File: src/rtl/eth_header_parser.sv
// Ethernet L2 header extractor for the 64-bit packet bus: captures MACs, optional
// 802.1Q tag and EtherType, counts bytes and flags framing problems; one result per packet.
module eth_header_parser #(
  parameter logic [15:0] VLAN_TPID = 16'h8100,
  parameter int unsigned MIN_LEN   = 14
) (
  input  logic        clk,
  input  logic        rst,
  input  logic        valid,
  input  logic [63:0] data,
  input  logic [7:0]  byte_enable,
  input  logic        sop,
  input  logic        eop,
  output logic        pkt_done,
  output logic [47:0] dst_mac,
  output logic [47:0] src_mac,
  output logic        vlan_present,
  output logic [15:0] vlan_tci,
  output logic [15:0] ethertype,
  output logic [15:0] pkt_len,
  output logic        err_runt,
  output logic        err_trunc,
  output logic        err_be,
  output logic        framing_err
);

  typedef enum logic [1:0] {IDLE, W1, W2, BODY} state_t;

  typedef struct packed {
    logic [47:0] dst;
    logic [47:0] src;
    logic [15:0] tpid;
    logic [15:0] tci;
    logic [15:0] inner;
    logic [15:0] len;
    logic        be_err;
  } work_t;

  localparam logic [15:0] MIN_U = 16'(MIN_LEN);
  localparam logic [15:0] MIN_T = 16'(MIN_LEN + 4);

  function automatic logic be_contig(input logic [7:0] be);
    case (be)
      8'h80, 8'hC0, 8'hE0, 8'hF0, 8'hF8, 8'hFC, 8'hFE, 8'hFF: be_contig = 1'b1;
      default:                                               be_contig = 1'b0;
    endcase
  endfunction

  state_t      state_q, state_d;
  work_t       work_q, work_d, start_w, fin_src;
  logic        pend_q, pend_d;
  logic        fin, fin_use_q, trunc, ferr_d;
  logic [7:0]  be_eff;
  logic [63:0] mdata;
  logic [3:0]  cnt;
  logic        be_bad;
  logic [16:0] sum;
  logic [15:0] len_acc;

  // Absent bytes are zeroed up front so every field sourced from them reads 0.
  always_comb begin
    be_eff = eop ? byte_enable : 8'hFF;
    mdata  = '0;
    cnt    = '0;
    for (int i = 0; i < 8; i++) begin
      mdata[i*8 +: 8] = be_eff[i] ? data[i*8 +: 8] : 8'h00;
      cnt             = cnt + {3'b000, be_eff[i]};
    end
    be_bad  = eop & ~be_contig(byte_enable);
    sum     = {1'b0, work_q.len} + {13'b0, cnt};
    len_acc = sum[16] ? 16'hFFFF : sum[15:0];

    start_w             = '0;
    start_w.dst         = mdata[63:16];
    start_w.src[47:32]  = mdata[15:0];
    start_w.len         = {12'b0, cnt};
    start_w.be_err      = be_bad;
  end

  // A pending result always comes from the working registers, which also serve
  // a truncated packet; a normal eop result comes from the updated values.
  always_comb begin
    state_d   = state_q;
    work_d    = work_q;
    pend_d    = 1'b0;
    fin       = pend_q;
    fin_use_q = pend_q;
    trunc     = 1'b0;
    ferr_d    = 1'b0;
    if (valid) begin
      case (state_q)
        IDLE: begin
          if (sop) begin
            work_d  = start_w;
            state_d = eop ? IDLE : W1;
            if (eop) begin
              if (pend_q) pend_d = 1'b1;
              else        fin    = 1'b1;
            end
          end else begin
            ferr_d = 1'b1;
          end
        end
        default: begin
          if (sop) begin
            fin       = 1'b1;
            fin_use_q = 1'b1;
            trunc     = 1'b1;
            work_d    = start_w;
            state_d   = eop ? IDLE : W1;
            pend_d    = eop;
          end else begin
            work_d.len    = len_acc;
            work_d.be_err = work_q.be_err | be_bad;
            case (state_q)
              W1: begin
                work_d.src[31:0] = mdata[63:32];
                work_d.tpid      = mdata[31:16];
                if (mdata[31:16] == VLAN_TPID) begin
                  work_d.tci = mdata[15:0];
                  state_d    = W2;
                end else begin
                  state_d    = BODY;
                end
              end
              W2: begin
                work_d.inner = mdata[63:48];
                state_d      = BODY;
              end
              default: state_d = BODY;
            endcase
            if (eop) begin
              fin     = 1'b1;
              state_d = IDLE;
            end
          end
        end
      endcase
    end
    fin_src = fin_use_q ? work_q : work_d;
  end

  logic        r_short, r_tag;
  logic        done_q, vlan_q, runt_q, trunc_q, be_q, ferr_q;
  logic [47:0] dst_q, src_q;
  logic [15:0] tci_q, et_q, len_q;

  always_comb begin
    r_short = fin_src.len < MIN_U;
    r_tag   = ~r_short & (fin_src.tpid == VLAN_TPID);
  end

  always_ff @(posedge clk or posedge rst) begin
    if (rst) begin
      state_q <= IDLE;
      work_q  <= '0;
      pend_q  <= 1'b0;
      done_q  <= 1'b0;
      ferr_q  <= 1'b0;
      dst_q   <= '0;
      src_q   <= '0;
      vlan_q  <= 1'b0;
      tci_q   <= '0;
      et_q    <= '0;
      len_q   <= '0;
      runt_q  <= 1'b0;
      trunc_q <= 1'b0;
      be_q    <= 1'b0;
    end else begin
      state_q <= state_d;
      work_q  <= work_d;
      pend_q  <= pend_d;
      done_q  <= fin;
      ferr_q  <= ferr_d;
      if (fin) begin
        dst_q   <= fin_src.dst;
        src_q   <= fin_src.src;
        vlan_q  <= r_tag;
        tci_q   <= r_tag ? fin_src.tci : 16'h0;
        et_q    <= r_short ? 16'h0 : (r_tag ? fin_src.inner : fin_src.tpid);
        len_q   <= fin_src.len;
        runt_q  <= r_short | (r_tag & (fin_src.len < MIN_T));
        trunc_q <= trunc;
        be_q    <= fin_src.be_err;
      end
    end
  end

  assign pkt_done     = done_q;
  assign dst_mac      = dst_q;
  assign src_mac      = src_q;
  assign vlan_present = vlan_q;
  assign vlan_tci     = tci_q;
  assign ethertype    = et_q;
  assign pkt_len      = len_q;
  assign err_runt     = runt_q;
  assign err_trunc    = trunc_q;
  assign err_be       = be_q;
  assign framing_err  = ferr_q;

endmodule

File: config.mk
export PLATFORM = asap7
export DESIGN_NAME = eth_header_parser
export DESIGN_NICKNAME = d
export VERILOG_FILES = /design/src/rtl/eth_header_parser.sv
export SDC_FILE = /design/constraint.sdc
export NUM_CORES = 1
export LEC_CHECK = 0
export BUFFER_PORTS_ARGS = -buffer_cell BUFx2_ASAP7_75t_R
export CAP_MARGIN = 20
export CORE_UTILIZATION = 40
export CORNER = BC
export DETAILED_ROUTE_END_ITERATION = 12
export PLACE_DENSITY = 0.67
export SYNTH_ARGS = -nofsm -noshare
export SYNTH_HDL_FRONTEND = slang
export SYNTH_SLANG_ARGS = --single-unit
File: constraint.sdc
# times in ps, capacitances in fF
create_clock -name clk -period 1330 [get_ports clk]
set_input_delay 199.5 -clock clk [delete_from_list [all_inputs] [get_ports clk]]
set_output_delay 199.5 -clock clk [all_outputs]
set_load 3 [all_outputs]
== Word level (Yosys, flattened, before mapping) ==
Cells that the tools add are included.
Word-level totals
  input bits: 77
  bits in read-only memories: 0
  latch bits: 0
  memories: 0
  logic and storage cells: 103
  memory bits (writable): 0
  register bits after elaboration: 314
Operators by class
  div/mod/pow operators: 0
  reductions and logical operators: 3
  magnitude comparators: 2
  bitwise gates (word level): 7
  $add $sub $neg: 8
  muxes and demuxes: 50
  equal/unequal tests: 13
  shift-type cells: 0
  multiply operators: 0
Operator list (count)
  161-bit 2-to-1 mux: 4
  64-bit 2-to-1 mux: 2
  97-bit 2-to-1 mux: 1
  16-bit 2-to-1 mux: 6
  8-bit 2-to-1 mux: 9
  8-bit equality test (second input constant): 8
  16-bit equality test (second input constant): 2
  1-bit 2-to-1 mux: 24
  16-bit by 4-bit adder with 17-bit output: 1
  4-bit by 1-bit adder with 4-bit output: 4
  16-bit by 4-bit less-than comparator with 1-bit output (second input constant): 1
  16-bit by 5-bit less-than comparator with 1-bit output (second input constant): 1
  2-bit 2-to-1 mux: 4
  8-bit OR reduction: 1
  3-bit by 1-bit adder with 4-bit output: 1
  2-bit by 1-bit adder with 3-bit output: 1
  1-bit AND: 3
  1-bit by 1-bit adder with 2-bit output: 1
  2-bit by 1-bit equality test with 1-bit output (second input constant): 1
  2-bit equality test (second input constant): 1
  2-bit logical NOT: 1
  2-bit != test (second input constant): 1
  1-bit inverter: 2
  1-bit bitwise OR: 2
  2-bit AND reduction: 1

== Longest topological paths before layout ==
Gate-level depths: netlist of the first run.
  depth in word-level cells: 19
  mapped depth: 23

== Worst setup path after synthesis of the first run ==
No wires, ideal clock.
  kind: input port to flip-flop
  start: input eop
  end: register et_q[0] (netlist: ethertype[0])
  data arrival time: 778.3 ps
  library setup time: 5.9 ps
  required time: 1324.1 ps
  cell stages on the path: 22
  buffers on the path: 3
  path slack: 545.8 ps
  path through: INVx2 > BUFx2 > OR2x2 > BUFx2 > FAx1 > INVx1 > FAx1 > INVx1 > FAx1 > AO21x1 > XNOR2x2 > FAx1 > FAx1 > XNOR2x2 > XNOR2x2 > AND2x2 > AO21x1 > AO32x1 > AOI211x1 > OR3x2 > BUFx6f > OA211x2
Between the ends
  word-level cells in the longest chain between the ends: 19
  elaborated cells between the ends (all ways): 31
  those cells by class: 8 x add/sub; 1 x order compare; 1 x eq/ne; 19 x mux; 2 x bitwise
RTL lines
  start, declared: RTL line 13  | input logic eop,
  8-bit 2-to-1 mux: RTL line 62  | be_eff = eop ? byte_enable : 8'hFF;
  1-bit by 1-bit adder with 2-bit output: RTL line 67  | cnt = cnt + {3'b000, be_eff[i]};
  2-bit by 1-bit adder with 3-bit output: RTL line 67
  3-bit by 1-bit adder with 4-bit output: RTL line 67
  4-bit by 1-bit adder with 4-bit output (4 in a row): RTL line 67
  16-bit by 4-bit adder with 17-bit output: RTL line 70  | sum = {1'b0, work_q.len} + {13'b0, cnt};
  16-bit 2-to-1 mux: RTL line 71  | len_acc = sum[16] ? 16'hFFFF : sum[15:0];
  97-bit 2-to-1 mux: RTL line 105  | if (sop) begin
  161-bit 2-to-1 mux: RTL line 91  | case (state_q)
  161-bit 2-to-1 mux: RTL line 90  | if (valid) begin
  161-bit 2-to-1 mux: RTL line 140  | fin_src = fin_use_q ? work_q : work_d;
  16-bit by 4-bit less-than comparator with 1-bit output: RTL line 149  | r_short = fin_src.len < MIN_U;
  1-bit inverter: RTL line 150  | r_tag = ~r_short & (fin_src.tpid == VLAN_TPID);
  1-bit AND: RTL line 150
  16-bit 2-to-1 mux (2 in a row): RTL line 180  | et_q <= r_short ? 16'h0 : (r_tag ? fin_src.inner : fin_src.tpid);
  end signal, assigned: RTL line 180
  end, declared: RTL line 146  | logic [15:0] tci_q, et_q, len_q;
Parallel ways exist; a longest one is shown, timed or not.
A chain may end at the register's enable or synchronous reset.

== Worst setup path in the final report of the first run ==
  start: input eop
  end: register et_q[10] (netlist: ethertype[10])
The elaborated chain is that of the path after synthesis.

==> results.cfg, run 1 <==
[timing]
setup_viol = 0
grt_setup_unrepaired = no
setup_ws_ps = 494
post-route-period-util_pct = 62.9
fmax_mhz = 1200
period_needed_ps = 836
relSlewSlack_pct = 3.17
fin_tns_setup_ps = 0
fin_worst_skew_ps = 8.60
hold_viol = 0
report.final.slew_viol_count = 0
hold_slack_ps = 39.4
tightest_slew_ps = 310

[worst_setup_path]
max_stage_delay_ps = 70
critPathBufInv = 4
crit_fanout = 33
worstSetupPathType = in -> reg
cp.arrival_ps = 894
ff2ff_setup_slack_ps = 914
r2r_end = ethertype[10]$_DFFE_PP0P_
crit_top_cell = FAx1
worstPathCellList = BUFx2 > INVx2 > OR2x2 > FAx1 > INVx1 > FAx1 > INVx1 > FAx1 > AO21x1 > XNOR2x2 > FAx1 > OR2x2 > MAJx2 > OAI21x1 > AND2x2 > AO221x1 > OR4x1 > OR4x2 > OA211x2
r2r-start = work_q[1]$_DFF_PP0_
critPathTopFamily = adder cells
cp-end-kind = flop
cp_slowest_cell = FAx1
ff2ff_path_depth = 10
worstPathRequired_ps = 1388
setup.worst_path.start_class = input port

[power]
p_leak_nw = 140
powerDensity_mw_per_mm2 = 3790
ir_drop_uv = 1290

[yosys]
synthXorXnorAreaFrac_pct = 0.439
synthArstFlopShare_pct = 100
ys.warnings.count = 1
syn_inst = 1807
synthTopCellsByArea = DFFASRHQNx1 (47%), OA211x2 (9.0%), NAND2x1 (7.1%)
synth_comb_area_leader = compound AO/OA/AOI/OAI gates
syn_area_sq_um = 256
avgSynthCellArea_sq_um = 0.142
synthDominantCellAreaShare_pct = 46.6
synthAdderAreaFrac_pct = 0.604
synth_ff_type = DFFASRHQNx1
yosysTopAreaCell = DFFASRHQNx1
yosysSeqAreaShare_pct = 46.6
synth_cell_types = 44
ys_ff_latch = 314
synth_compound_area_share_pct = 26.2
yosys.area_share.simple_pct = 17.3

[placed_design]
place_ws_ps = 440
portBuffers = 226
place_congestion = 0.582
dpl.hpwl_microns = 4400

[layout]
drive_gt1_share_pct = 30.6
layout_common_cells = DFFASRHQNx1 (314), TIEHIx1 (314), BUFx2 (227)
final-seq-area_sq_um = 119
multi_input_area_sq_um = 114
nets = 2297
area_growth_syn_to_layout_pct = 13.2
num-fill-cells = 3257
diodes = 0

[global_route]
grt_max_degree = 133
track_usage_pct = 9.90
grt_pass1_vias = 16500
grt_overflow = 0
grt_pass1_wl_microns = 9430

[cts]
cts_inserted_buffers = 18
cts_tree = built
postCtsHoldBufs = 0
clock-root-buffer = BUFx8
clk_pin_slew_ps = 18
post-cts-setup-buffer-count = 0
cts_resized = 0
clock_path_buffers = 3
clock_latency_ps = 69
h-tree-depth = 1
cts_sinks = 314

[min_path]
min_from = src_mac[18]$_DFFE_PP0P_
min_to = src_mac[18]$_DFFE_PP0P_
hp-class = reg -> reg
hold_depth = 1

[routing]
drtIter0Drc = 444
firstDrtPassIters = 4
via_per_inst = 7.54
drt_wl_total_microns = 6270
ant_nets = 0
drcViolationCount = 0
dr_total_vias = 18500
wire_per_inst_microns = 2.55

[floorplanning]
die_w_microns = 27.3
core_area_sq_um = 633
core.rowCount = 93
dieHeight_microns = 27.3
start_util_pct = 40.4
die_area_sq_um = 744
io-pin-count = 227

[status]
outcome = finished, final reports clean

[flow_run]
cap_violations = 0
area by class of cell:
type,instances,area share (%)
clock buffer,24,2.28
clock inverter,6,0.262
inverter,227,3.47
multi-input combinational,1100,39.4
sequential,314,41.1
tap,233,2.35
tie,314,4.75
timing repair buffer,240,6.36
stage by stage:
step	power (W)	util (%)	instances	area, sq um
global placement	0.000825	44.4	2426	281
global route	0.00113	45.7	2458	289
detailed placement	0.000829	44.4	2426	281
CTS	0.00110	45.6	2456	289
floorplan	0.000748	-	2120	269
finish	0.00110	45.7	2458	289
sequential cells by signal, indices dropped and copies added (netlist names):
signal        flops
work_q          161
dst_mac          48
src_mac          48
ethertype        16
pkt_len          16
vlan_tci         16
state_q           2
err_be            1
err_runt          1
err_trunc         1
framing_err       1
pend_q            1
pkt_done          1
vlan_present      1
cell families (layout without fill, tap and decap cells):
group | count (synthesis) | count (layout)
buffers and inverters | 392 | 497
XOR/XNOR | 7 | 7
adder cells (fa/ha/maj) | 9 | 9
AO/OA/AOI/OAI | 586 | 586
AND/OR/NAND/NOR | 498 | 498
other | 1 | 314
flip-flops | 314 | 314
synthesized netlist by cell type, types with 4 or more instances:
| cell type | number |
|---|---|
| DFFASRHQNx1 | 314 |
| INVx1 | 223 |
| NAND2x1 | 207 |
| OA211x2 | 198 |
| AO21x1 | 191 |
| BUFx2 | 149 |
| AND2x2 | 95 |
| NOR2x1 | 88 |
| AOI21x1 | 45 |
| OA21x2 | 40 |
| OR3x1 | 32 |
| AND3x1 | 28 |
| OAI22x1 | 23 |
| AO211x2 | 21 |
| OR2x2 | 18 |
| AO32x1 | 17 |
| OAI21x1 | 15 |
| AOI22x1 | 12 |
| AND4x1 | 10 |
| OR4x1 | 8 |
| BUFx3 | 7 |
| OA22x2 | 7 |
| AOI211x1 | 6 |
| BUFx6f | 5 |
| FAx1 | 5 |
| XNOR2x2 | 5 |
| BUFx4f | 4 |
| MAJx2 | 4 |
report_power, final:
part           switching [W]  internal, W  total [W]
Clock               0.000131     0.000143   0.000273
Combinational       0.000234     0.000173   0.000407
Sequential         0.0000456     0.000372   0.000418
metal layers:
| metal | vias to the layer above | wire length [microns] | track usage (%) |
|---|---|---|---|
| M7 | - | 0 | 0 |
| M6 | 0 | 0 | 0 |
| M5 | 0 | 217 | 2.11 |
| M4 | 205 | 681 | 2.57 |
| M3 | 1203 | 3060 | 19.9 |
| M2 | 10600 | 2310 | 23.9 |
| M1 | 6553 | - | - |
worst max-delay path by stage:
stage / startpoint / to / slack [ps] / depth (start not counted)
3_5_place_dp: eop / ethertype[13]$_DFFE_PP0P_ / 440 / 20
6_report: eop / ethertype[10]$_DFFE_PP0P_ / 494 / 19
4_1_cts: eop / ethertype[6]$_DFFE_PP0P_ / 506 / 20
5_1_grt: eop / ethertype[6]$_DFFE_PP0P_ / 476 / 20
2_1_floorplan: rst / dst_mac[0]$_DFFE_PP0P_ / 530 / 1
3_3_place_gp: eop / ethertype[3]$_DFFE_PP0P_ / 455 / 20
(Power assumes the default switching activity.)
==> run 2, diff against run 1 <==
Clock period 1330 ps to 880 ps, I/O delays scaled along.
==> run 2 against run 1 <==
Net effect: the run now ends with max-slew violations unresolved; global-route usage decreased by 0.081 points; worst hold slack about the same; die area stayed put; clock skew fell by 0.58 ps; sequential share of layout area barely moved; via count up 0.33%; register-to-register slack got worse by 510 ps.
==> results.cfg, run 2 (synthesized netlist as in run 1, its figures left out) <==
[cts]
cts_resized = 0
cts_inserted_buffers = 18
cts_tree = built
cts_sinks = 314
clock_path_buffers = 3
clock_latency_ps = 69
postCtsHoldBufs = 0
post-cts-setup-buffer-count = 0
h-tree-depth = 1
clock-root-buffer = BUFx8
clk_pin_slew_ps = 14

[floorplanning]
core_area_sq_um = 633
core.rowCount = 93
dieHeight_microns = 27.3
start_util_pct = 40.4
die_w_microns = 27.3
die_area_sq_um = 744
io-pin-count = 227

[placed_design]
dpl_cell_area_sq_um = 282
portBuffers = 226
dpl.hpwl_microns = 4380
place_congestion = 0.575
placed_cells = 2426

[worst_setup_path]
worstPathRequired_ps = 939
worstSetupPathType = in -> reg
setup.worst_path.start_class = input port
cp_slowest_cell = FAx1
crit_fanout = 33
worstPathCellList = BUFx2 > INVx2 > OR2x2 > FAx1 > INVx1 > FAx1 > INVx1 > FAx1 > AO21x1 > XNOR2x2 > FAx1 > OR2x2 > MAJx2 > OAI21x1 > AND2x2 > AO221x1 > OR4x1 > OR4x2 > OA211x2
cp.arrival_ps = 822
crit_top_cell = FAx1
max_stage_delay_ps = 73
cp-end-kind = flop

[routing]
drcViolationCount = 0
firstDrtPassIters = 4
m3WireLength_microns = 3070
wire_per_inst_microns = 2.55
via_per_inst = 7.56
wl_m4_microns = 700
m2_length_microns = 2260
ant_nets = 0
drt_wl_total_microns = 6260
dr_total_vias = 18600
drtIter0Drc = 432

[timing]
post-route-period-util_pct = 86.8
period_needed_ps = 764
setup_viol = 0
relSlewSlack_pct = -27.9
fin_worst_skew_ps = 8.02
report.final.slew_viol_count = 59
hold_viol = 0
fmax_mhz = 1310
fin_tns_setup_ps = 0
grt_setup_unrepaired = no
tightest_slew_ps = 409

[layout]
layout_common_cells = DFFASRHQNx1 (314), TIEHIx1 (314), BUFx2 (228)
top_register = work_q
final_area_sq_um = 289
drive_gt1_share_pct = 30.6
nets = 2295
area_growth_syn_to_layout_pct = 13.1
largest_reg_flops = 161
diodes = 0
stdcell_count = 2458

[global_route]
grt_pass1_vias = 16500
grt_pass1_wl_microns = 9340
track_usage_pct = 9.82
grt_max_degree = 128
grt_overflow = 0

[status]
outcome = complete, but fails checks
violations = max-slew violations

[min_path]
hp-class = reg -> reg

[flow_run]
cap_violations = 0

[power]
powerDensity_mw_per_mm2 = 5750
ir_drop_uv = 1930
p_leak_nw = 139
## run 2: metrics by stage
step	util, %	hold slack [ps]	setup WS (ps)	total power, W
finish	45.7	39.4	116	0.00166
global route	45.7	40.3	99.4	0.00171
detailed placement	44.5	39.5	58.8	0.00126
floorplan	-	38.0	148	0.00113
global placement	44.4	39.3	74.9	0.00125
CTS	45.7	39.7	126	0.00166
## run 2: area by class of cell
| type | count | area, sq um |
|---|---|---|
| sequential | 314 | 119 |
| inverter | 227 | 10.0 |
| clock inverter | 8 | 1.22 |
| multi-input combinational | 1100 | 114 |
| tap | 233 | 6.79 |
| clock buffer | 24 | 6.39 |
| fill | 3194 | 344 |
| timing repair buffer | 238 | 18.1 |
| tie | 314 | 13.7 |
## run 2: path summary, 6_finish.rpt
check,startpoint,to,slack (ps),cells after the start
min in group asynchronous,rst,dst_mac[5]$_DFFE_PP0P_,73,2
max in group asynchronous,rst,work_q[156]$_DFF_PP0_,685,3
worst max register to register,state_q[1]$_DFFE_PP0P_,vlan_tci[1]$_DFFE_PP0P_,408,7
worst min register to register,src_mac[16]$_DFFE_PP0P_,src_mac[16]$_DFFE_PP0P_,39,1
worst max-delay path,eop,ethertype[6]$_DFFE_PP0P_,116,19
worst min-delay path,src_mac[16]$_DFFE_PP0P_,src_mac[16]$_DFFE_PP0P_,39,1
## run 2: layer usage
metal | vias up | global-route usage [%] | share of wire [%]
M7 | - | 0 | 0
M6 | 0 | 0 | 0
M5 | 0 | 2.27 | 3.6
M4 | 204 | 2.46 | 11
M3 | 1291 | 19.9 | 49
M2 | 10500 | 23.5 | 36
M1 | 6551 | - | -
## run 2: worst max-delay path, delay by kind of cell
kind,cells,cell delay [ps]
adder cells (fa/ha/maj),5,228
XOR/XNOR,1,26
AND/OR/NAND/NOR,5,199
AO/OA/AOI/OAI,4,134
buffers and inverters,4,86
## run 2: power breakdown
| group | internal (W) | switching [W] |
|---|---|---|
| combinational | 0.000267 | 0.000353 |
| sequential | 0.000562 | 0.0000685 |
| clock | 0.000209 | 0.000202 |
